File: src/rtl/instr_prefetch_buffer.sv
// -----------------------------------------------------------------------------
// instr_prefetch_buffer
//
// Instruction fetch stage placed directly in front of the core's instruction
// input. It issues sequential word fetches on the instruction memory bus,
// keeps the returned words together with their PCs in a small in-order FIFO,
// and hands one instruction at a time to the core over a valid/ready
// handshake. A redirect flushes the FIFO, marks every in-flight response as
// stale and restarts fetching at the new (word-aligned) PC.
//
// Ports:
//   clk, rst_n        clock, asynchronous active-low reset
//   mem_req_o         fetch request (held stable with its address until grant)
//   mem_addr_o        word-aligned fetch address
//   mem_gnt_i         request accepted this cycle
//   mem_rvalid_i      in-order response valid
//   mem_rdata_i       response instruction word
//   instr_valid_o     FIFO head valid (forced low during a redirect)
//   instr_o           FIFO head instruction
//   instr_pc_o        PC of the FIFO head
//   instr_ready_i     core consumes the head when high with instr_valid_o
//   redirect_i        flush and restart fetch
//   redirect_pc_i     new fetch PC, bits [1:0] ignored
//   count_o           number of valid FIFO entries
// -----------------------------------------------------------------------------
module instr_prefetch_buffer #(
  parameter int unsigned           ADDR_WIDTH = 32,
  parameter int unsigned           DAT_WIDTH  = 32,
  parameter int unsigned           DEPTH      = 4,
  parameter logic [ADDR_WIDTH-1:0] RESET_PC   = '0
) (
  input  logic                     clk,
  input  logic                     rst_n,

  output logic                     mem_req_o,
  output logic [ADDR_WIDTH-1:0]    mem_addr_o,
  input  logic                     mem_gnt_i,
  input  logic                     mem_rvalid_i,
  input  logic [DAT_WIDTH-1:0]     mem_rdata_i,

  output logic                     instr_valid_o,
  output logic [DAT_WIDTH-1:0]     instr_o,
  output logic [ADDR_WIDTH-1:0]    instr_pc_o,
  input  logic                     instr_ready_i,

  input  logic                     redirect_i,
  input  logic [ADDR_WIDTH-1:0]    redirect_pc_i,

  output logic [$clog2(DEPTH):0]   count_o
);

  localparam int unsigned PtrW = $clog2(DEPTH);
  localparam int unsigned CntW = PtrW + 1;

  // ---------------------------------------------------------------------------
  // State
  // ---------------------------------------------------------------------------
  logic                  started_q;
  logic [ADDR_WIDTH-1:0] fetch_pc_q, fetch_pc_d;
  // PC of the next response that will be accepted into the FIFO.
  logic [ADDR_WIDTH-1:0] resp_pc_q, resp_pc_d;
  logic [PtrW-1:0]       wptr_q, wptr_d;
  logic [PtrW-1:0]       rptr_q, rptr_d;
  logic [CntW-1:0]       count_q, count_d;
  logic [CntW-1:0]       inflight_q, inflight_d;
  logic [CntW-1:0]       discard_q, discard_d;

  logic [ADDR_WIDTH-1:0] pc_mem_q    [DEPTH];
  logic [DAT_WIDTH-1:0]  instr_mem_q [DEPTH];

  // ---------------------------------------------------------------------------
  // Handshake decode
  // ---------------------------------------------------------------------------
  logic [CntW:0]         occupancy;
  logic                  has_credit;
  logic                  gnt_fire;
  logic                  push;
  logic                  pop;
  logic [ADDR_WIDTH-1:0] redirect_pc_aligned;
  logic                  unused_redirect_pc_bits;

  // Stale in-flight responses still hold credit, so a push can never find
  // the FIFO full.
  assign occupancy  = {1'b0, count_q} + {1'b0, inflight_q};
  assign has_credit = occupancy < (CntW + 1)'(DEPTH);

  // Credit cannot drop while a request waits: pops only free space and a
  // push moves one unit from inflight to count.
  assign mem_req_o  = started_q & ~redirect_i & has_credit;
  assign mem_addr_o = fetch_pc_q;
  assign gnt_fire   = mem_req_o & mem_gnt_i;

  assign instr_valid_o = (count_q != '0) & ~redirect_i;
  assign instr_o       = instr_mem_q[rptr_q];
  assign instr_pc_o    = pc_mem_q[rptr_q];
  assign count_o       = count_q;

  assign pop  = instr_valid_o & instr_ready_i;
  // Responses arriving in a redirect cycle, or while stale ones remain, are dropped.
  assign push = mem_rvalid_i & ~redirect_i & (discard_q == '0);

  assign redirect_pc_aligned     = {redirect_pc_i[ADDR_WIDTH-1:2], 2'b00};
  assign unused_redirect_pc_bits = ^redirect_pc_i[1:0];

  // ---------------------------------------------------------------------------
  // Next-state logic
  // ---------------------------------------------------------------------------
  always_comb begin
    fetch_pc_d = fetch_pc_q;
    resp_pc_d  = resp_pc_q;
    wptr_d     = wptr_q;
    rptr_d     = rptr_q;
    count_d    = count_q;
    discard_d  = discard_q;
    inflight_d = inflight_q + CntW'(gnt_fire) - CntW'(mem_rvalid_i);

    if (redirect_i) begin
      fetch_pc_d = redirect_pc_aligned;
      resp_pc_d  = redirect_pc_aligned;
      wptr_d     = '0;
      rptr_d     = '0;
      count_d    = '0;
      // Everything still outstanding after this cycle belongs to the old path.
      discard_d  = inflight_d;
    end else begin
      if (gnt_fire) begin
        fetch_pc_d = fetch_pc_q + ADDR_WIDTH'(4);
      end
      if (mem_rvalid_i && (discard_q != '0)) begin
        discard_d = discard_q - CntW'(1);
      end
      if (push) begin
        wptr_d    = wptr_q + PtrW'(1);
        resp_pc_d = resp_pc_q + ADDR_WIDTH'(4);
      end
      if (pop) begin
        rptr_d = rptr_q + PtrW'(1);
      end
      count_d = count_q + CntW'(push) - CntW'(pop);
    end
  end

  // ---------------------------------------------------------------------------
  // Control registers
  // ---------------------------------------------------------------------------
  always_ff @(posedge clk or negedge rst_n) begin
    if (!rst_n) begin
      started_q  <= 1'b0;
      fetch_pc_q <= RESET_PC;
      resp_pc_q  <= RESET_PC;
      wptr_q     <= '0;
      rptr_q     <= '0;
      count_q    <= '0;
      inflight_q <= '0;
      discard_q  <= '0;
    end else begin
      // First edge after reset release enables fetching.
      started_q  <= 1'b1;
      fetch_pc_q <= fetch_pc_d;
      resp_pc_q  <= resp_pc_d;
      wptr_q     <= wptr_d;
      rptr_q     <= rptr_d;
      count_q    <= count_d;
      inflight_q <= inflight_d;
      discard_q  <= discard_d;
    end
  end

  // ---------------------------------------------------------------------------
  // FIFO storage (cleared on reset so the head reads as zero)
  // ---------------------------------------------------------------------------
  always_ff @(posedge clk or negedge rst_n) begin
    if (!rst_n) begin
      for (int i = 0; i < int'(DEPTH); i++) begin
        pc_mem_q[i]    <= '0;
        instr_mem_q[i] <= '0;
      end
    end else if (push) begin
      pc_mem_q[wptr_q]    <= resp_pc_q;
      instr_mem_q[wptr_q] <= mem_rdata_i;
    end
  end

endmodule

File: config.mk
export PLATFORM = asap7
export DESIGN_NAME = instr_prefetch_buffer
export DESIGN_NICKNAME = d
export VERILOG_FILES = /design/src/rtl/instr_prefetch_buffer.sv
export SDC_FILE = /design/constraint.sdc
export NUM_CORES = 1
export LEC_CHECK = 0
export BUFFER_PORTS_ARGS = -buffer_cell BUFx2_ASAP7_75t_R
export CELL_PAD_IN_SITES_DETAIL_PLACEMENT = 2
export CELL_PAD_IN_SITES_GLOBAL_PLACEMENT = 2
export CORE_MARGIN = 3
export CORE_UTILIZATION = 35
export CORNER = TC
export CTS_CLUSTER_SIZE = 24
export DETAILED_ROUTE_END_ITERATION = 12
export GPL_TIMING_DRIVEN = 0
export PLACE_DENSITY = 0.78
export SLEW_MARGIN = 20
export SYNTH_ARGS = -nofsm -noshare
export SYNTH_HDL_FRONTEND = slang
export SYNTH_SLANG_ARGS = --single-unit
File: constraint.sdc
# times in ps, capacitances in fF
create_clock -name clk -period 340 [get_ports clk]
set_input_delay 68 -clock clk [delete_from_list [all_inputs] [get_ports clk]]
set_output_delay 68 -clock clk [all_outputs]
set_load 5 [all_outputs]
File: asap7_excerpts/config.mk
# Excerpt of asap7/config.mk
# The design's config.mk overrides what is set with ?=.
export DONT_USE_CELLS          = *x1p*_ASAP7* *xp*_ASAP7*
export DONT_USE_CELLS          += SDF* ICG*
export MIN_ROUTING_LAYER       ?= M2
export MIN_CLK_ROUTING_LAYER   ?= M4
export MAX_ROUTING_LAYER       ?= M7
File: asap7_excerpts/tech.lef
# Excerpt of asap7/lef/asap7_tech_1x_201209.lef
LAYER M2
  TYPE ROUTING ;
  DIRECTION HORIZONTAL ;
  WIDTH 0.018 ;
  PITCH 0.045 0.036 ;
END M2
LAYER M3
  TYPE ROUTING ;
  DIRECTION VERTICAL ;
  PITCH 0.036 ;
  WIDTH 0.018 ;
END M3
LAYER M4
  TYPE ROUTING ;
  DIRECTION HORIZONTAL ;
  PITCH 0.048 ;
  WIDTH 0.024 ;
END M4
LAYER M5
  TYPE ROUTING ;
  DIRECTION VERTICAL ;
  PITCH 0.048 ;
  WIDTH 0.024 ;
END M5
LAYER M6
  TYPE ROUTING ;
  DIRECTION HORIZONTAL ;
  PITCH 0.064 ;
  WIDTH 0.032 ;
END M6
LAYER M7
  TYPE ROUTING ;
  DIRECTION VERTICAL ;
  PITCH 0.064 ;
  WIDTH 0.032 ;
  TYPE ROUTING ;
  DIRECTION VERTICAL ;
END M7
# Excerpt of asap7/lef/asap7sc7p5t_28_R_1x_220121a.lef
SITE asap7sc7p5t
  CLASS CORE ;
  SIZE 0.054 BY 0.270 ;
END asap7sc7p5t
File: asap7_excerpts/setRC.tcl
# Excerpt of asap7/setRC.tcl
# kohm/um and fF/um, for estimates until the routed wires are extracted.
set_layer_rc -layer M2 -resistance 4.62311E-02 -capacitance 1.84542E-01
set_layer_rc -layer M3 -resistance 3.63251E-02 -capacitance 1.53955E-01
set_layer_rc -layer M4 -resistance 2.03083E-02 -capacitance 1.89434E-01
set_layer_rc -layer M5 -resistance 1.93005E-02 -capacitance 1.71593E-01
set_layer_rc -layer M6 -resistance 1.18619E-02 -capacitance 1.76146E-01
set_layer_rc -layer M7 -resistance 1.25311E-02 -capacitance 1.47030E-01
set_wire_rc -signal -resistance 3.23151E-02 -capacitance 1.73323E-01
set_wire_rc -clock -resistance 5.13971E-02 -capacitance 1.44549E-01
File: asap7_excerpts/cells.lib
/* An excerpt, not the whole library; the values are those that the flow read. Cells: for some kinds
   of gate, the type with the most instances after synthesis of run 1. It also covers part of the
   worst setup path after layout of run 1. Some of that path's arcs have their delay table, in full.
   All files have the units and conditions of the first. Other cells, attributes and tables are
   omitted. */
/* asap7/lib/NLDM/asap7sc7p5t_AO_RVT_TT_nldm_211120.lib.gz */
library (asap7sc7p5t_AO_RVT_TT_nldm_211120) {
  delay_model : table_lookup;
  capacitive_load_unit (1,ff);
  leakage_power_unit : "1pW";
  time_unit : "1ps";
  voltage_unit : "1V";
  nom_temperature : 25;
  nom_voltage : 0.7;
  operating_conditions (PVT_0P7V_25C) {
    process : 1;
    temperature : 25;
    voltage : 0.7;
  }
  cell (AO21x1_ASAP7_75t_R) {
    area : 0.08748;
    leakage_power () {
      value : 121.333;
    }
    pin (Y) {
      direction : output;
      function : "(A1 * A2) + (B)";
    }
    pin (A1) {
      direction : input;
      capacitance : 0.556025;
      rise_capacitance : 0.556025;
      fall_capacitance : 0.547479;
    }
    pin (A2) {
      direction : input;
      capacitance : 0.57002;
      rise_capacitance : 0.57002;
      fall_capacitance : 0.56961;
    }
    pin (B) {
      direction : input;
      capacitance : 0.570737;
      rise_capacitance : 0.56451;
      fall_capacitance : 0.570737;
    }
  }
}
/* asap7/lib/NLDM/asap7sc7p5t_INVBUF_RVT_TT_nldm_220122.lib.gz */
library (asap7sc7p5t_INVBUF_RVT_TT_nldm_211120) {
  lu_table_template (delay_template_7x7_x1) {
    variable_1 : input_net_transition;
    variable_2 : total_output_net_capacitance;
  }
  cell (BUFx12f_ASAP7_75t_R) {
    area : 0.26244;
    pin (Y) {
      direction : output;
      function : "A";
      timing () {
        related_pin : "A";
        timing_sense : positive_unate;
        timing_type : combinational;
        cell_rise (delay_template_7x7_x1) {
          index_1 ("5, 10, 20, 40, 80, 160, 320");
          index_2 ("5.76, 11.52, 23.04, 46.08, 92.16, 184.32, 368.64");
          values ( \
            "15.1862, 17.7752, 22.2719, 30.6077, 46.8387, 79.0733, 143.455", \
            "16.961, 19.547, 24.0485, 32.4115, 48.6556, 80.9249, 145.258", \
            "20.194, 22.7676, 27.2723, 35.6106, 51.8465, 84.1, 148.491", \
            "25.062, 27.7024, 32.2982, 40.6709, 56.8764, 89.1262, 153.534", \
            "31.7529, 34.5034, 39.1339, 47.5545, 63.868, 96.2138, 160.479", \
            "40.5799, 43.5814, 48.4611, 56.9025, 73.1442, 105.411, 169.9", \
            "51.7309, 55.1891, 60.4784, 69.1332, 85.4139, 117.54, 181.874" \
          );
        }
      }
    }
    pin (A) {
      direction : input;
      capacitance : 2.34288;
      rise_capacitance : 2.34288;
      fall_capacitance : 2.34141;
    }
  }
  cell (INVx1_ASAP7_75t_R) {
    area : 0.04374;
    leakage_power () {
      value : 51.1588;
    }
    pin (Y) {
      direction : output;
      function : "!A";
    }
    pin (A) {
      direction : input;
      capacitance : 0.619928;
      rise_capacitance : 0.619928;
      fall_capacitance : 0.619647;
    }
  }
}
/* asap7/lib/NLDM/asap7sc7p5t_SEQ_RVT_TT_nldm_220123.lib */
library (asap7sc7p5t_SEQ_RVT_TT_nldm_220123) {
  lu_table_template (delay_template_7x7) {
    variable_1 : input_net_transition;
    variable_2 : total_output_net_capacitance;
  }
  cell (DFFASRHQNx1_ASAP7_75t_R) {
    area : 0.37908;
    leakage_power () {
      value : 288.555;
    }
    pin (QN) {
      direction : output;
      function : "IQN";
      timing () {
        related_pin : "CLK";
        timing_sense : non_unate;
        timing_type : rising_edge;
        cell_rise (delay_template_7x7) {
          index_1 ("5, 10, 20, 40, 80, 160, 320");
          index_2 ("0.72, 1.44, 2.88, 5.76, 11.52, 23.04, 46.08");
          values ( \
            "51.286, 56.4726, 65.0016, 79.1087, 103.387, 149.391, 240.437", \
            "53.0107, 58.1956, 66.7304, 80.8384, 105.117, 151.12, 242.151", \
            "56.3661, 61.5683, 70.0939, 84.197, 108.496, 154.343, 245.679", \
            "61.9452, 67.1315, 75.668, 89.7751, 114.05, 160.054, 251.087", \
            "69.8395, 75.034, 83.5705, 97.6775, 121.97, 167.944, 259.157", \
            "80.5917, 85.7686, 94.3048, 108.414, 132.658, 178.637, 269.669", \
            "94.6007, 99.7828, 108.309, 122.414, 146.703, 192.672, 283.54" \
          );
        }
      }
    }
    pin (CLK) {
      direction : input;
      capacitance : 0.462899;
      rise_capacitance : 0.462899;
      fall_capacitance : 0.461096;
    }
    pin (D) {
      direction : input;
      capacitance : 0.561679;
      rise_capacitance : 0.561679;
      fall_capacitance : 0.558755;
    }
    pin (RESETN) {
      direction : input;
      capacitance : 0.73979;
      rise_capacitance : 0.73979;
      fall_capacitance : 0.737324;
    }
    pin (SETN) {
      direction : input;
      capacitance : 1.07945;
      rise_capacitance : 1.07724;
      fall_capacitance : 1.07945;
    }
    ff (IQN,IQNN) {
      clear : "!SETN";
      clocked_on : "CLK";
      next_state : "!D";
      preset : "!RESETN";
    }
  }
}
/* asap7/lib/NLDM/asap7sc7p5t_SIMPLE_RVT_TT_nldm_211120.lib.gz */
library (asap7sc7p5t_SIMPLE_RVT_TT_nldm_211120) {
  lu_table_template (delay_template_7x7_x1) {
    variable_1 : input_net_transition;
    variable_2 : total_output_net_capacitance;
  }
  cell (AND2x2_ASAP7_75t_R) {
    area : 0.08748;
    leakage_power () {
      value : 149.786;
    }
    pin (Y) {
      direction : output;
      function : "(A * B)";
    }
    pin (A) {
      direction : input;
      capacitance : 0.483326;
      rise_capacitance : 0.483326;
      fall_capacitance : 0.470103;
    }
    pin (B) {
      direction : input;
      capacitance : 0.526322;
      rise_capacitance : 0.526025;
      fall_capacitance : 0.526322;
    }
  }
  cell (NAND2x1_ASAP7_75t_R) {
    area : 0.08748;
    pin (Y) {
      direction : output;
      function : "(!A) + (!B)";
      timing () {
        related_pin : "B";
        timing_sense : negative_unate;
        timing_type : combinational;
        cell_fall (delay_template_7x7_x1) {
          index_1 ("5, 10, 20, 40, 80, 160, 320");
          index_2 ("0.72, 1.44, 2.88, 5.76, 11.52, 23.04, 46.08");
          values ( \
            "6.5223, 8.65977, 12.8212, 21.0656, 37.5115, 70.413, 136.198", \
            "8.14373, 10.2745, 14.4145, 22.6994, 39.1016, 72.107, 137.834", \
            "10.2158, 13.1088, 17.7457, 25.9856, 42.3784, 75.3163, 141.036", \
            "12.9037, 16.8992, 23.1671, 32.7547, 49.335, 82.1571, 147.899", \
            "15.9811, 21.3879, 30.0204, 43.0511, 62.8081, 95.4389, 161.352", \
            "19.2702, 26.6206, 38.4652, 56.308, 82.4591, 122.475, 188.335", \
            "21.6028, 31.7518, 47.6553, 72.2157, 108.6, 161.703, 241.635" \
          );
        }
      }
    }
    pin (A) {
      direction : input;
      capacitance : 0.990183;
      rise_capacitance : 0.990183;
      fall_capacitance : 0.953971;
    }
    pin (B) {
      direction : input;
      capacitance : 0.990331;
      rise_capacitance : 0.988843;
      fall_capacitance : 0.990331;
    }
  }
}
; After elaboration in Yosys (flattened, before gate mapping)
; Cells that the tools add are included.
[totals]
reg_bits = 334
in_bits = 70
word_cells = 70
out_inout_bits = 101
[classes]
n_reduce_logical = 9
addsub = 10
bitwise_logic = 10
muxes = 21
magnitude_cmp = 4
[op_table]
columns = op, count
row1 = 32-bit two-way mux, 9
row2 = 128-bit bitwise mux, 2
row3 = 32-bit binary-select mux with 2-bit select, 2
row4 = 32-bit by 3-bit adder with 32-bit output (second input constant), 2
row5 = 32-bit demux with 2-bit select, 1
row6 = 3-bit two-way mux, 3
row7 = 2-bit two-way mux, 4
row8 = 2-bit nonzero test, 4
row9 = 1-bit bitwise AND, 7
row10 = 3-bit by 1-bit adder with 3-bit output, 2
row11 = 3-bit >= comparator (second input constant), 2
row12 = 2-bit NOT with 3-bit output, 2
row13 = 3-bit nonzero test, 2
row14 = 3-bit by 1-bit subtractor with 3-bit output, 2
row15 = 2-bit by 1-bit adder with 2-bit output (second input constant), 2
row16 = 3-bit by 3-bit adder with 4-bit output, 1
row17 = 4-bit by 3-bit less-than comparator with 1-bit output (second input constant), 1
row18 = 3-bit logical NOT, 1
row19 = 3-bit by 1-bit less-than comparator with 1-bit output (second input constant), 1
row20 = 3-bit by 1-bit subtractor with 3-bit output (second input constant), 1
row21 = 1-bit logical AND, 2
row22 = 1-bit NOT, 1

; Depth between registers and ports, before layout
; Gate-level depths: netlist of run 1.
[logic_depth]
ltp_word = 7
depth_mapped = 10
ltp_nobuf = 9

; Least setup slack after synthesis of run 1
; OpenSTA, ideal clock, no wires.
[synth_path]
path_kind = input to register
startpoint = in mem_rvalid_i
endpoint = reg count_q[2] (netlist: count_o[2])
n_path_buf = 2
slack_ps = -23.1
setup_ps = 18.8
required_ps = 321.2
arrival_time_ps = 344.3
path_stages = 10
path_cell_list = BUFx3 > NAND2x1 > OR2x2 > BUFx2 > AND3x1 > OAI21x1 > FAx1 > XNOR2x2 > XNOR2x2 > AND2x2
[synth_between]
elab_chain_len = 5
[synth_lines]
columns = element, line_no
row1 = from (decl), 38  ; input logic mem_rvalid_i,
row2 = 1-bit bitwise AND (2 in series), 100  ; assign push = mem_rvalid_i & ~redirect_i & (discard_q == '0);
row3 = 3-bit by 1-bit adder with 3-bit output, 139  ; count_d = count_q + CntW'(push) - CntW'(pop);
row4 = 3-bit by 1-bit subtractor with 3-bit output, 139
row5 = 3-bit two-way mux, 117  ; if (redirect_i) begin
row6 = net count_d[2], 64  ; logic [CntW-1:0] count_q, count_d;
row7 = to (signal assigned), 163  ; count_q <= count_d;
row8 = to (decl), 64
; The timed path passes the listed nets, and every way through them passes these cells.
; A chain may end at the register's enable or synchronous reset.

; Final worst setup path of run 1
[layout_path]
startpoint = reg rptr_q[0]
endpoint = out instr_o[26]
[layout_between]
elab_chain_len = 4
[layout_lines]
columns = element, line_no
row1 = from (decl), 63  ; logic [PtrW-1:0] rptr_q, rptr_d;
row2 = from (signal assigned), 162  ; rptr_q <= rptr_d;
row3 = 2-bit NOT with 3-bit output (implied by the code), 94  ; assign instr_o = instr_mem_q[rptr_q];
row4 = 32-bit binary-select mux with 2-bit select, 94
row5 = 32-bit two-way mux (implied by the code) (2 in series), 94
row6 = to (decl), 42  ; output logic [DAT_WIDTH-1:0] instr_o,
; Every way passes these cells. The select of a mux whose other input is x is not followed.

; Use of the excerpt's cells after synthesis of run 1
[synth_cell_usage]
columns = cell, count, total_area_um2
row1 = DFFASRHQNx1, 322, 122.064
row2 = AO21x1, 254, 22.220
row3 = AND2x2, 172, 15.047
row4 = INVx1, 149, 6.517
row5 = NAND2x1, 146, 12.772
row6 = types not in the excerpt (35), 725, 74.431
row7 = total, 1768, 253.050

; Cell delays on the worst setup path of the routed design of run 1
; Extracted parasitics: loads include the wires, and delays are computed at the effective capacitance, not at the whole load.
[layout_launch]
path_kind = register to output
launch_clock_arrival_ps = 94.9
[layout_arcs]
columns = cell, pins, edges, input_wire_delay_ps, input_transition_ps, fanout, load_fF, arc_delay_ps, out_arrival_ps
row1 = DFFASRHQNx1, CLK to QN, rise to rise, 0.0, 18.7, 1, 1.28, 60.0, 154.9
row2 = BUFx6f, A to Y, rise to rise, 0.1, 24.6, 9, 11.44, 25.9, 180.8
row3 = BUFx4f, A to Y, rise to rise, 4.1, 25.9, 5, 8.42, 28.4, 213.4
row4 = BUFx12f, A to Y, rise to rise, 1.6, 24.4, 10, 13.21, 22.5, 237.5
row5 = NAND2x1, B to Y, rise to fall, 4.7, 22.2, 1, 0.45, 9.4, 251.6
row6 = OA211x2, B to Y, fall to fall, 0.0, 10.3, 1, 0.66, 34.7, 286.3
row7 = AO21x1, B to Y, fall to fall, 0.0, 12.7, 1, 0.99, 23.8, 310.2
row8 = BUFx2, A to Y, fall to fall, 0.1, 12.3, 1, 5.40, 28.2, 338.5
[layout_capture]
arrival_time_ps = 339.3
required_ps = 272.0
slack_ps = -67.3

==> impl_metrics.csv, run 1 <==
group,metric,value,unit
power,ir_worst_vdd,8.15,mV
sta,setup_slack,-67.3,ps
critical_path,cp_slowest_cell,"DFFASRHQNx1",
clock_network,clk-insertion-delay-late,95,ps
placement,portBuffers,162,
synthesis,synth_common_cells,"DFFASRHQNx1, AO21x1, AND2x2",
sta,slew_headroom,0.320,
synthesis,synthArstFlopShare,1.00,
sta,setup_viol,63,
sta,final_hold_viol_count,0,
power,p_per_area,14300,mW/mm²
layout,n_antenna_cell,0,
placement,place_congestion,0.546,
routing,num_vias,18700,
synthesis,avgSynthCellArea,0.143,µm²
critical_path,path_cells,"BUFx6f, BUFx4f, BUFx12f, NAND2x1, OA211x2, AO21x1, BUFx2",
routing,drtIter0Drc,381,
critical_path,crit_buf_inv,4,
global_routing,grt_pass1_vias,18100,
critical_path,crit_family,"buffers and inverters",
synthesis,ys.flop_type,"DFFASRHQNx1",
routing,vias_per_cell,7.20,
sta,finalCritPeriodShare,1.20,
status,violations,"setup timing",
floorplan,pin_count,171,
layout,final_nets,2414,
layout,fin_area,305,µm²
sta,rsz0062_at_grt,"yes",
global_routing,grt_max_degree,75,
routing,routed_wl,7550,µm
sta,slew_viol_final,0,
floorplan,start_util,0.356,
placement,place_area,288,µm²
layout,nFillCells,4395,
critical_path,max_stage_delay,60,ps
critical_path,crit_fanout,10,
synthesis,ys_seq_area_frac,0.482,
synthesis,netlist_area,253,µm²
clock_network,htree_levels,1,
synthesis,ys_top_cells_by_area,"DFFASRHQNx1, AO21x1, AND2x2",
clock_network,clk_path_buf_depth,3,
routing,wl_per_cell,2.90,µm
sta,max_freq,2.46,GHz
global_routing,track_usage,0.0815,
clock_network,cts.sinks,322,
min_path,hold_class,"in -> reg",
synthesis,yosysTopAreaCellShare,0.482,
sta,tightest_slew,217,ps
floorplan,die_h,32.9,µm
synthesis,ys_types,40,
critical_path,crit_type,"reg -> out",
sta,fin_crit,407,ps
global_routing,grt_pass1_wl,11200,µm
routing,ant_nets,0,
floorplan,die_x,32.9,µm
synthesis,ys_seq_elements,322,
flow_run,drv_cap,0,
clock_network,cts_tree,"built",
routing,firstDrtPassIters,4,
clock_network,cts_buffers,20,
routing,drc,0,
power,p_leak,253,nW
sta,whs,4.30,ps
critical_path,critical_path_required,272,ps
clock_network,root_buffer,"BUFx8",
critical_path,critPathCaptureType,"output pin",
synthesis,synth_most_common_cell,"DFFASRHQNx1",
synthesis,synthCells,1768,
synthesis,yosysWarnings,1,
clock_network,path_clk_slew,19,ps
power,finalPower,4.38,mW
layout,area_delta_synth_final,20.6,%
critical_path,worstPathArrival,339,ps
synthesis,synth_top_cell_by_area,"DFFASRHQNx1",
global_routing,grt_overflow,0,
floorplan,rows,98,
layout,drive_above_1_share,0.352,
floorplan,core_area,710,µm²
status,status,"complete, but fails checks",
placement,dp_hpwl,5530,µm
critical_path,start_kind,"flop",
sta,finClkSkew,10.6,ps
floorplan,die_area,0.00108,mm²
## layout make-up
cell class | count | area [µm²] | area share
Sequential cell | 322 | 122 | 0.400
Clock inverter | 9 | 1.04 | 0.00339
Inverter | 150 | 6.63 | 0.0217
Tie cell | 327 | 14.3 | 0.0469
Tap cell | 246 | 7.17 | 0.0235
Buffer | 144 | 14.1 | 0.0462
Clock buffer | 27 | 7.16 | 0.0234
Multi-Input combinational cell | 1148 | 113 | 0.371
Timing Repair Buffer | 230 | 19.6 | 0.0643
## flip-flops by register name, summed over array words and instances (netlist names), 3 cells and up
name and cells:
count_o 3, discard_q 3, inflight_q 3, instr_mem_q 128, mem_addr_o 30, pc_mem_q 120
resp_pc_q 30
## stage by stage
stage	TNS, ps	util	setup slack [ps]	instances
2_1_floorplan	0	-	2.13	2093
3_3_place_gp	-106487	0.403	-352	2501
3_5_place_dp	-2020	0.406	-29.9	2505
4_1_cts	-3992	0.427	-69.7	2589
5_1_grt	-4692	0.430	-80.9	2603
6_report	-3808	0.430	-67.3	2603
## cell families after synthesis
kind of cell    share of synthesized area
fa+ha+maj                        0.000807
other cells                      0.000346
simple gates                        0.196
compound gates                      0.225
xor+xnor                           0.0235
flops                               0.482
buf+inv                            0.0720
## what timing repair did
action | CTS | global route
setup endpoints to repair | 110 | 159
pin swaps | 5 | 5
hold endpoints to repair | 125 | 1
setup buffers | 8 | 12
gates cloned | 0 | 1
gates resized for setup | 112 | 33
hold buffers | 42 | 1
## per-layer routing
layer | vias to the layer above | wire length (µm) | GRT usage
M1 | 6673 | - | -
M2 | 11000 | 2820 | 0.180
M3 | 940 | 3810 | 0.174
M4 | 98 | 760 | 0.0290
M5 | 0 | 161 | 0.0114
M6 | 0 | 0 | 0
M7 | - | 0 | 0
## worst reg2reg max path, stage by stage, from the launching register on
cell,delay [ps]
DFFASRHQNx1,73
AND4x1,39
BUFx4f,27
AND2x4,29
AND3x1,33
BUFx3,34
BUFx2,46
OA21x2,32
## where the power goes
part           internal, mW  leakage (nW)  total (mW)  switching (mW)
registers              1.28          57.8        1.46           0.172
clock network         0.454          12.1       0.878           0.424
logic                 0.901           183        2.04            1.14
## placed cells by master, fill, tap and decap left out, types with 4 or more instances in the layout
cell type | Yosys | routed
BUFx4f | 4 | 15
BUFx8 | 0 | 8
NOR2x1 | 82 | 81
AND4x1 | 7 | 7
AO221x1 | 7 | 7
OA211x2 | 68 | 68
AO21x1 | 254 | 252
AOI21x1 | 85 | 85
BUFx2 | 101 | 236
OR4x1 | 23 | 23
XOR2x2 | 14 | 14
OR2x2 | 45 | 44
OA21x2 | 80 | 80
OR3x1 | 44 | 42
BUFx3 | 37 | 88
AND3x1 | 14 | 12
AND2x2 | 172 | 171
AO32x1 | 10 | 10
TIEHIx1 | 1 | 323
BUFx6f | 4 | 25
INVx3 | 0 | 5
BUFx16f | 0 | 17
XNOR2x2 | 22 | 22
OAI21x1 | 44 | 44
INVx4 | 0 | 4
TIELOx1 | 1 | 4
OR5x1 | 14 | 13
INVx1 | 149 | 148
DFFASRHQNx1 | 322 | 322
NAND2x1 | 146 | 144
BUFx24 | 0 | 4
BUFx12f | 0 | 6
## worst paths after layout
kind | start | endpoint | slack [ps] | depth (start not counted)
worst min register to register | pc_mem_q[66]$_DFFE_PN0P_ | pc_mem_q[66]$_DFFE_PN0P_ | 56 | 1
min in group asynchronous | rst_n | instr_mem_q[68]$_DFFE_PN0P_ | 11 | 3
max in group asynchronous | rst_n | mem_addr_o[21]$_DFFE_PN0P_ | 157 | 5
worst max register to register | discard_q[0]$_DFFE_PN0P_ | pc_mem_q[5]$_DFFE_PN0P_ | 5 | 7
worst max-delay path | rptr_q[0]$_DFFE_PN0P_ | instr_o[26] | -67 | 7
worst min-delay path | redirect_pc_i[23] | mem_addr_o[23]$_DFFE_PN0P_ | 4 | 2
Note: power is estimated with default switching activity, not from simulation.
==> run 2: changes to the inputs <==
CORE_UTILIZATION = 37   (was 35)
PLACE_DENSITY = 0.81   (was 0.78)
==> impl_metrics.csv, run 2 (synthesized netlist as in run 1, its figures left out) <==
group,metric,value,unit
status,status,"complete, but fails checks",
status,violations,"setup timing",
clock_network,root_buffer,"BUFx8",
critical_path,critPathCaptureType,"output pin",
floorplan,core_area,669,µm²
sta,finClkSkew,9.39,ps
clock_network,clk-insertion-delay-late,94,ps
routing,firstDrtPassIters,4,
critical_path,reg2regPathDepth,7,
routing,drtIter0Drc,323,
placement,dp_hpwl,5520,µm
routing,ant_nets,0,
global_routing,grt_max_degree,77,
layout,nFillCells,4235,
layout,area_delta_synth_final,20.7,%
placement,place_congestion,0.561,
critical_path,crit_fanout,10,
routing,wl_per_cell,2.94,µm
global_routing,grt_overflow,0,
placement,portBuffers,162,
min_path,hold_depth,3,
sta,finalCritPeriodShare,1.19,
global_routing,grt_pass1_vias,18000,
critical_path,worstPathArrival,338,ps
clock_network,clk_path_buf_depth,3,
critical_path,path_cells,"BUFx6f, BUFx6f, BUFx4f, NOR2x1, AO21x1, AO21x1, BUFx2",
sta,fin_crit,406,ps
floorplan,die_area,0.00103,mm²
power,p_per_area,14400,mW/mm²
global_routing,track_usage,0.0853,
clock_network,cts.sinks,322,
layout,drive_above_1_share,0.352,
floorplan,rows,95,
floorplan,die_h,32.2,µm
routing,routed_wl,7630,µm
clock_network,path_clk_slew,18,ps
clock_network,cts_buffers,20,
layout,n_antenna_cell,0,
clock_network,htree_levels,1,
clock_network,cts_tree,"built",
critical_path,critical_path_required,272,ps
routing,vias_per_cell,7.36,
layout,stdcell_count,2596,
sta,setup_viol,63,
layout,final_nets,2415,
floorplan,start_util,0.378,
sta,slew_viol_final,0,
placement,dp.cells,2497,
power,finalPower,4.41,mW
layout,regMostFlops,"instr_mem_q",
floorplan,die_x,32.2,µm
power,ir_worst_vdd,5.84,mV
global_routing,grt_pass1_wl,11200,µm
routing,drc,0,
sta,rsz0062_at_grt,"yes",
min_path,hold_class,"in -> reg",
floorplan,pin_count,171,
critical_path,start_kind,"flop",
layout,layout_common_cells,"TIEHIx1, DFFASRHQNx1, AO21x1",
sta,tightest_slew,185,ps
sta,max_freq,2.46,GHz
critical_path,cp_slowest_cell,"DFFASRHQNx1",
sta,final_hold_viol_count,0,
layout,largest_register_ffs,128,
power,p_leak,255,nW
critical_path,crit_type,"reg -> out",
sta,slew_headroom,0.421,
layout,largestRegisters,"instr_mem_q (128), pc_mem_q (120)",
layout,regArea,122,µm²
flow_run,drv_cap,0,
layout,multiInputGateArea,113,µm²
sta,setup_slack,-66.0,ps
critical_path,max_stage_delay,61,ps
layout,final_common_cell,"TIEHIx1",
routing,num_vias,19100,
==> run 2: changes by cell type in the layout (fill, tap and decap cells not counted), sizes merged <==
cell / delta
INV: -3
CKINVDC: -1
BUF: +5
==> run 2: where the power goes <==
part / internal (mW) / switching [mW] / leakage (nW) / total, mW
registers: 1.28 / 0.173 / 57.8 / 1.46
logic: 0.886 / 1.15 / 184 / 2.03
clock network: 0.501 / 0.420 / 13.0 / 0.922
total: 2.67 / 1.74 / 255 / 4.41
==> run 2: area by class of cell <==
type / instances / share of cell area
timing repair buffer: 229 / 0.0631
buffer: 146 / 0.0471
clock buffer: 31 / 0.0264
sequential: 322 / 0.400
tap: 238 / 0.0227
multi-input combinational: 1148 / 0.371
tie: 327 / 0.0468
inverter: 150 / 0.0217
clock inverter: 5 / 0.00158
==> run 2: worst paths after layout <==
path	start	endpoint	slack [ps]
setup reg to reg	resp_pc_q[11]$_DFFE_PN0P_	resp_pc_q[17]$_DFFE_PN0P_	4
setup / recovery	rptr_q[0]$_DFFE_PN0P_	instr_o[7]	-66
hold / removal	redirect_pc_i[20]	resp_pc_q[20]$_DFFE_PN0P_	5
min in group asynchronous	rst_n	pc_mem_q[126]$_DFFE_PN0P_	6
hold reg to reg	pc_mem_q[76]$_DFFE_PN0P_	pc_mem_q[76]$_DFFE_PN0P_	57
max in group asynchronous	rst_n	instr_mem_q[28]$_DFFE_PN0P_	190
==> run 2: through the flow <==
step	hold slack, ps	utilization	instance area (µm²)	setup TNS (ps)	setup WS (ps)
floorplan	46.8	-	268	0	2.13
global placement	56.2	0.428	286	-105655	-346
detailed placement	57.6	0.431	288	-1875	-28.2
CTS	0.0662	0.454	304	-3811	-66.6
global route	0.609	0.457	305	-4522	-78.8
finish	5.24	0.457	305	-3729	-66.0
==> run 2: layer usage <==
| layer | GRT usage | routed length, µm |
|---|---|---|
| M7 | 0 | 0 |
| M6 | 0 | 0 |
| M5 | 0.0121 | 157 |
| M4 | 0.0262 | 723 |
| M3 | 0.182 | 3860 |
| M2 | 0.192 | 2890 |
==> run 2: timing repair <==
item,in CTS,in global routing
pin swaps,3,5
endpoints found under the setup margin,123,135
gates resized for setup,110,17
endpoints found under the hold margin,89,3
cloned,1,0
hold buffers,39,3
setup buffers,11,9
==> run 2: worst max-delay path: cells and delay by family (launching register included) <==
kind                   cells  cell delay, ps
AOI/OAI and AO/OA          2              46
DFF                        1              61
buffers and inverters      4             114
and+or+nand+nor            1              15
==> run 3: changes to the inputs <==
--- a/config.mk
+++ b/config.mk
@@ -7,2 +7,3 @@
 export LEC_CHECK = 0
+export ABC_AREA = 1
 export BUFFER_PORTS_ARGS = -buffer_cell BUFx2_ASAP7_75t_R
==> constraint.sdc (replaced) <==
# times in ps, capacitances in fF
create_clock -name clk -period 340 [get_ports clk]
set_input_delay 0 -clock clk [delete_from_list [all_inputs] [get_ports clk]]
set_output_delay 0 -clock clk [all_outputs]
set_load 5 [all_outputs]
==> impl_metrics.csv, run 3 <==
group,metric,value,unit
layout,largestRegisters,"instr_mem_q (128), pc_mem_q (120)",
synthesis,netlist_area,247,µm²
synthesis,avgSynthCellArea,0.143,µm²
routing,ant_nets,0,
sta,tightest_slew,171,ps
layout,regMostFlops,"instr_mem_q",
critical_path,start_kind,"flop",
power,clkPwrFrac,0.197,
clock_network,cts.sinks,322,
flow_run,drv_cap,0,
critical_path,path_cells,"NOR2x2, AND2x4, NAND2x2, NOR2x2, NAND3x2, NOR2x1, NAND3x1, XOR2x2, OAI21x1",
critical_path,cp_slowest_cell,"DFFASRHQNx1",
global_routing,grt_max_degree,77,
synthesis,synth_top_cell_by_area,"DFFASRHQNx1",
synthesis,yosysTopAreaCellShare,0.494,
layout,final_nets,2657,
routing,routed_wl,8400,µm
layout,layout_common_cells,"AO21x1, BUFx2, TIEHIx1",
layout,regArea,122,µm²
critical_path,max_stage_delay,72,ps
clock_network,cts_tree,"built",
layout,stdcell_count,2834,
power,p_per_area,13800,mW/mm²
synthesis,synth_most_common_cell,"AO21x1",
floorplan,die_area,0.00101,mm²
layout,drive_above_1_share,0.304,
sta,setup_slack,5.79,ps
clock_network,path_clk_slew,18,ps
power,swShare,0.390,
critical_path,crit_type,"reg -> reg",
routing,wl_per_cell,2.96,µm
placement,dp_hpwl,5270,µm
synthesis,ys_seq_area_frac,0.494,
global_routing,grt_overflow,0,
sta,max_freq,2.99,GHz
sta,setup_viol,0,
routing,drtIter0Drc,329,
synthesis,synth_common_cells,"AO21x1, DFFASRHQNx1, NOR2x1",
clock_network,cts_buffers,20,
placement,place_area,282,µm²
layout,multiInputGateArea,111,µm²
sta,rsz0062_at_grt,"yes",
clock_network,clk-insertion-delay-late,92,ps
synthesis,ys_types,39,
global_routing,grt_pass1_wl,12200,µm
sta,slew_viol_final,0,
critical_path,crit_fanout,7,
routing,firstDrtPassIters,4,
power,p_comb_frac,0.453,
min_path,hold_class,"in -> reg",
power,p_int,2.68,mW
global_routing,track_usage,0.0956,
routing,num_vias,20200,
sta,finalCritPeriodShare,0.983,
critical_path,critPathCaptureType,"flop",
global_routing,grt_pass1_vias,19600,
floorplan,rows,94,
floorplan,pin_count,171,
clock_network,htree_levels,1,
status,status,"finished clean",
placement,dp.cells,2452,
synthesis,synthArstFlopShare,1.00,
sta,finClkSkew,9.90,ps
floorplan,die_x,31.8,µm
placement,place_congestion,0.551,
floorplan,die_h,31.8,µm
synthesis,ys_seq_elements,322,
routing,drc,0,
power,p_leak,245,nW
layout,nFillCells,4305,
synthesis,synthCells,1725,
critical_path,critical_path_required,407,ps
clock_network,root_buffer,"BUFx8",
layout,n_antenna_cell,0,
critical_path,worstPathArrival,402,ps
floorplan,start_util,0.377,
critical_path,crit_top_cell,"NOR2x2",
floorplan,core_area,655,µm²
layout,final_common_cell,"AO21x1",
synthesis,yosysWarnings,1,
layout,area_delta_synth_final,28.5,%
sta,fin_crit,334,ps
sta,slew_headroom,0.466,
clock_network,clk_path_buf_depth,3,
synthesis,ys.flop_type,"DFFASRHQNx1",
layout,fin_area,317,µm²
power,seqPwrFrac,0.349,
power,switchingPower,1.71,mW
sta,final_hold_viol_count,0,
power,ir_worst_vdd,5.81,mV
layout,largest_register_ffs,128,
placement,portBuffers,162,
placement,preCtsSetupSlack,-14.9,ps
synthesis,ys_top_cells_by_area,"DFFASRHQNx1, AO21x1, NOR2x1",
routing,vias_per_cell,7.13,
## run 3: changes by cell type in the layout (fill, tap and decap cells not counted), moves of 68 or more
cell,change
OA211x2,-68
NOR2x1,+208
AOI21x1,-74
AO21x1,+307
AND2x2,-126
BUFx2,+265
## run 3: cell type report
| type | instances | area share |
|---|---|---|
| tie | 327 | 0.0451 |
| buffer | 118 | 0.0352 |
| multi-input combinational | 1193 | 0.350 |
| tap | 236 | 0.0217 |
| clock inverter | 8 | 0.00299 |
| clock buffer | 26 | 0.0220 |
| inverter | 90 | 0.0132 |
| sequential | 322 | 0.384 |
| timing repair buffer | 514 | 0.126 |
## run 3: logic make-up after synthesis
logic type,after synthesis,synth area share
adders and majority gates,1,0.000826
xor gates and xnor gates,28,0.0182
AOI/OAI and AO/OA,651,0.242
other,2,0.000354
buffers and inverters,208,0.0564
DFF,322,0.494
and+or+nand+nor,513,0.188
## run 3: layer usage
layer	routed length, µm	up-vias	GRT usage
M1	-	7123	-
M2	2950	11800	0.201
M3	4510	1130	0.220
M4	771	117	0.0246
M5	164	2	0.0129
M6	0	0	0
M7	0	-	0
## run 3: final timing paths
check                                          startpoint                           end  slack, ps  cells after the start
worst max-delay path            mem_addr_o[2]$_DFFE_PN0P_    mem_addr_o[26]$_DFFE_PN0P_          6                      9
worst min-delay path                       mem_rdata_i[6]  instr_mem_q[102]$_DFFE_PN0P_          3                      6
worst max register to register  mem_addr_o[2]$_DFFE_PN0P_    mem_addr_o[26]$_DFFE_PN0P_          6                      9
worst min register to register  resp_pc_q[18]$_DFFE_PN0P_     resp_pc_q[18]$_DFFE_PN0P_         64                      1
max in group asynchronous                           rst_n         rptr_q[1]$_DFFE_PN0P_        132                      9
min in group asynchronous                           rst_n   instr_mem_q[29]$_DFFE_PN0P_         13                      7
## run 3: power by group through the flow
stage,sequential (mW),clock [mW],combinational [mW]
floorplan,1.53,0,1.39
global placement,1.57,0,1.81
detailed placement,1.56,0,1.84
CTS,1.53,0.871,1.96
global route,1.55,0.900,2.09
finish,1.53,0.867,1.99
## run 3: critical path: cells and delay by family, from the launching register on
kind	cells	cell delay [ps]
and+or+nand+nor	7	186
DFF	1	72
xor gates and xnor gates	1	32
AOI/OAI and AO/OA	1	13
## run 3: repair_timing
| action | CTS | global route |
|---|---|---|
| gates resized for setup | 42 | 34 |
| hold endpoints to repair | 445 | 10 |
| hold buffers | 329 | 3 |
| pin swaps | 1 | 1 |
| endpoints found under the setup margin | 72 | 88 |
| setup buffers | 5 | 9 |
## run 3: stage by stage
stage,power [mW],hold slack [ps],util,setup TNS (ps)
3_5_place_dp,3.40,14.0,0.430,-24.1
6_report,4.39,3.32,0.485,0
5_1_grt,4.54,1.52,0.485,-19.6
4_1_cts,4.36,0.0945,0.481,0
2_1_floorplan,2.92,-21.2,-,0
3_3_place_gp,3.38,25.9,0.427,-83360
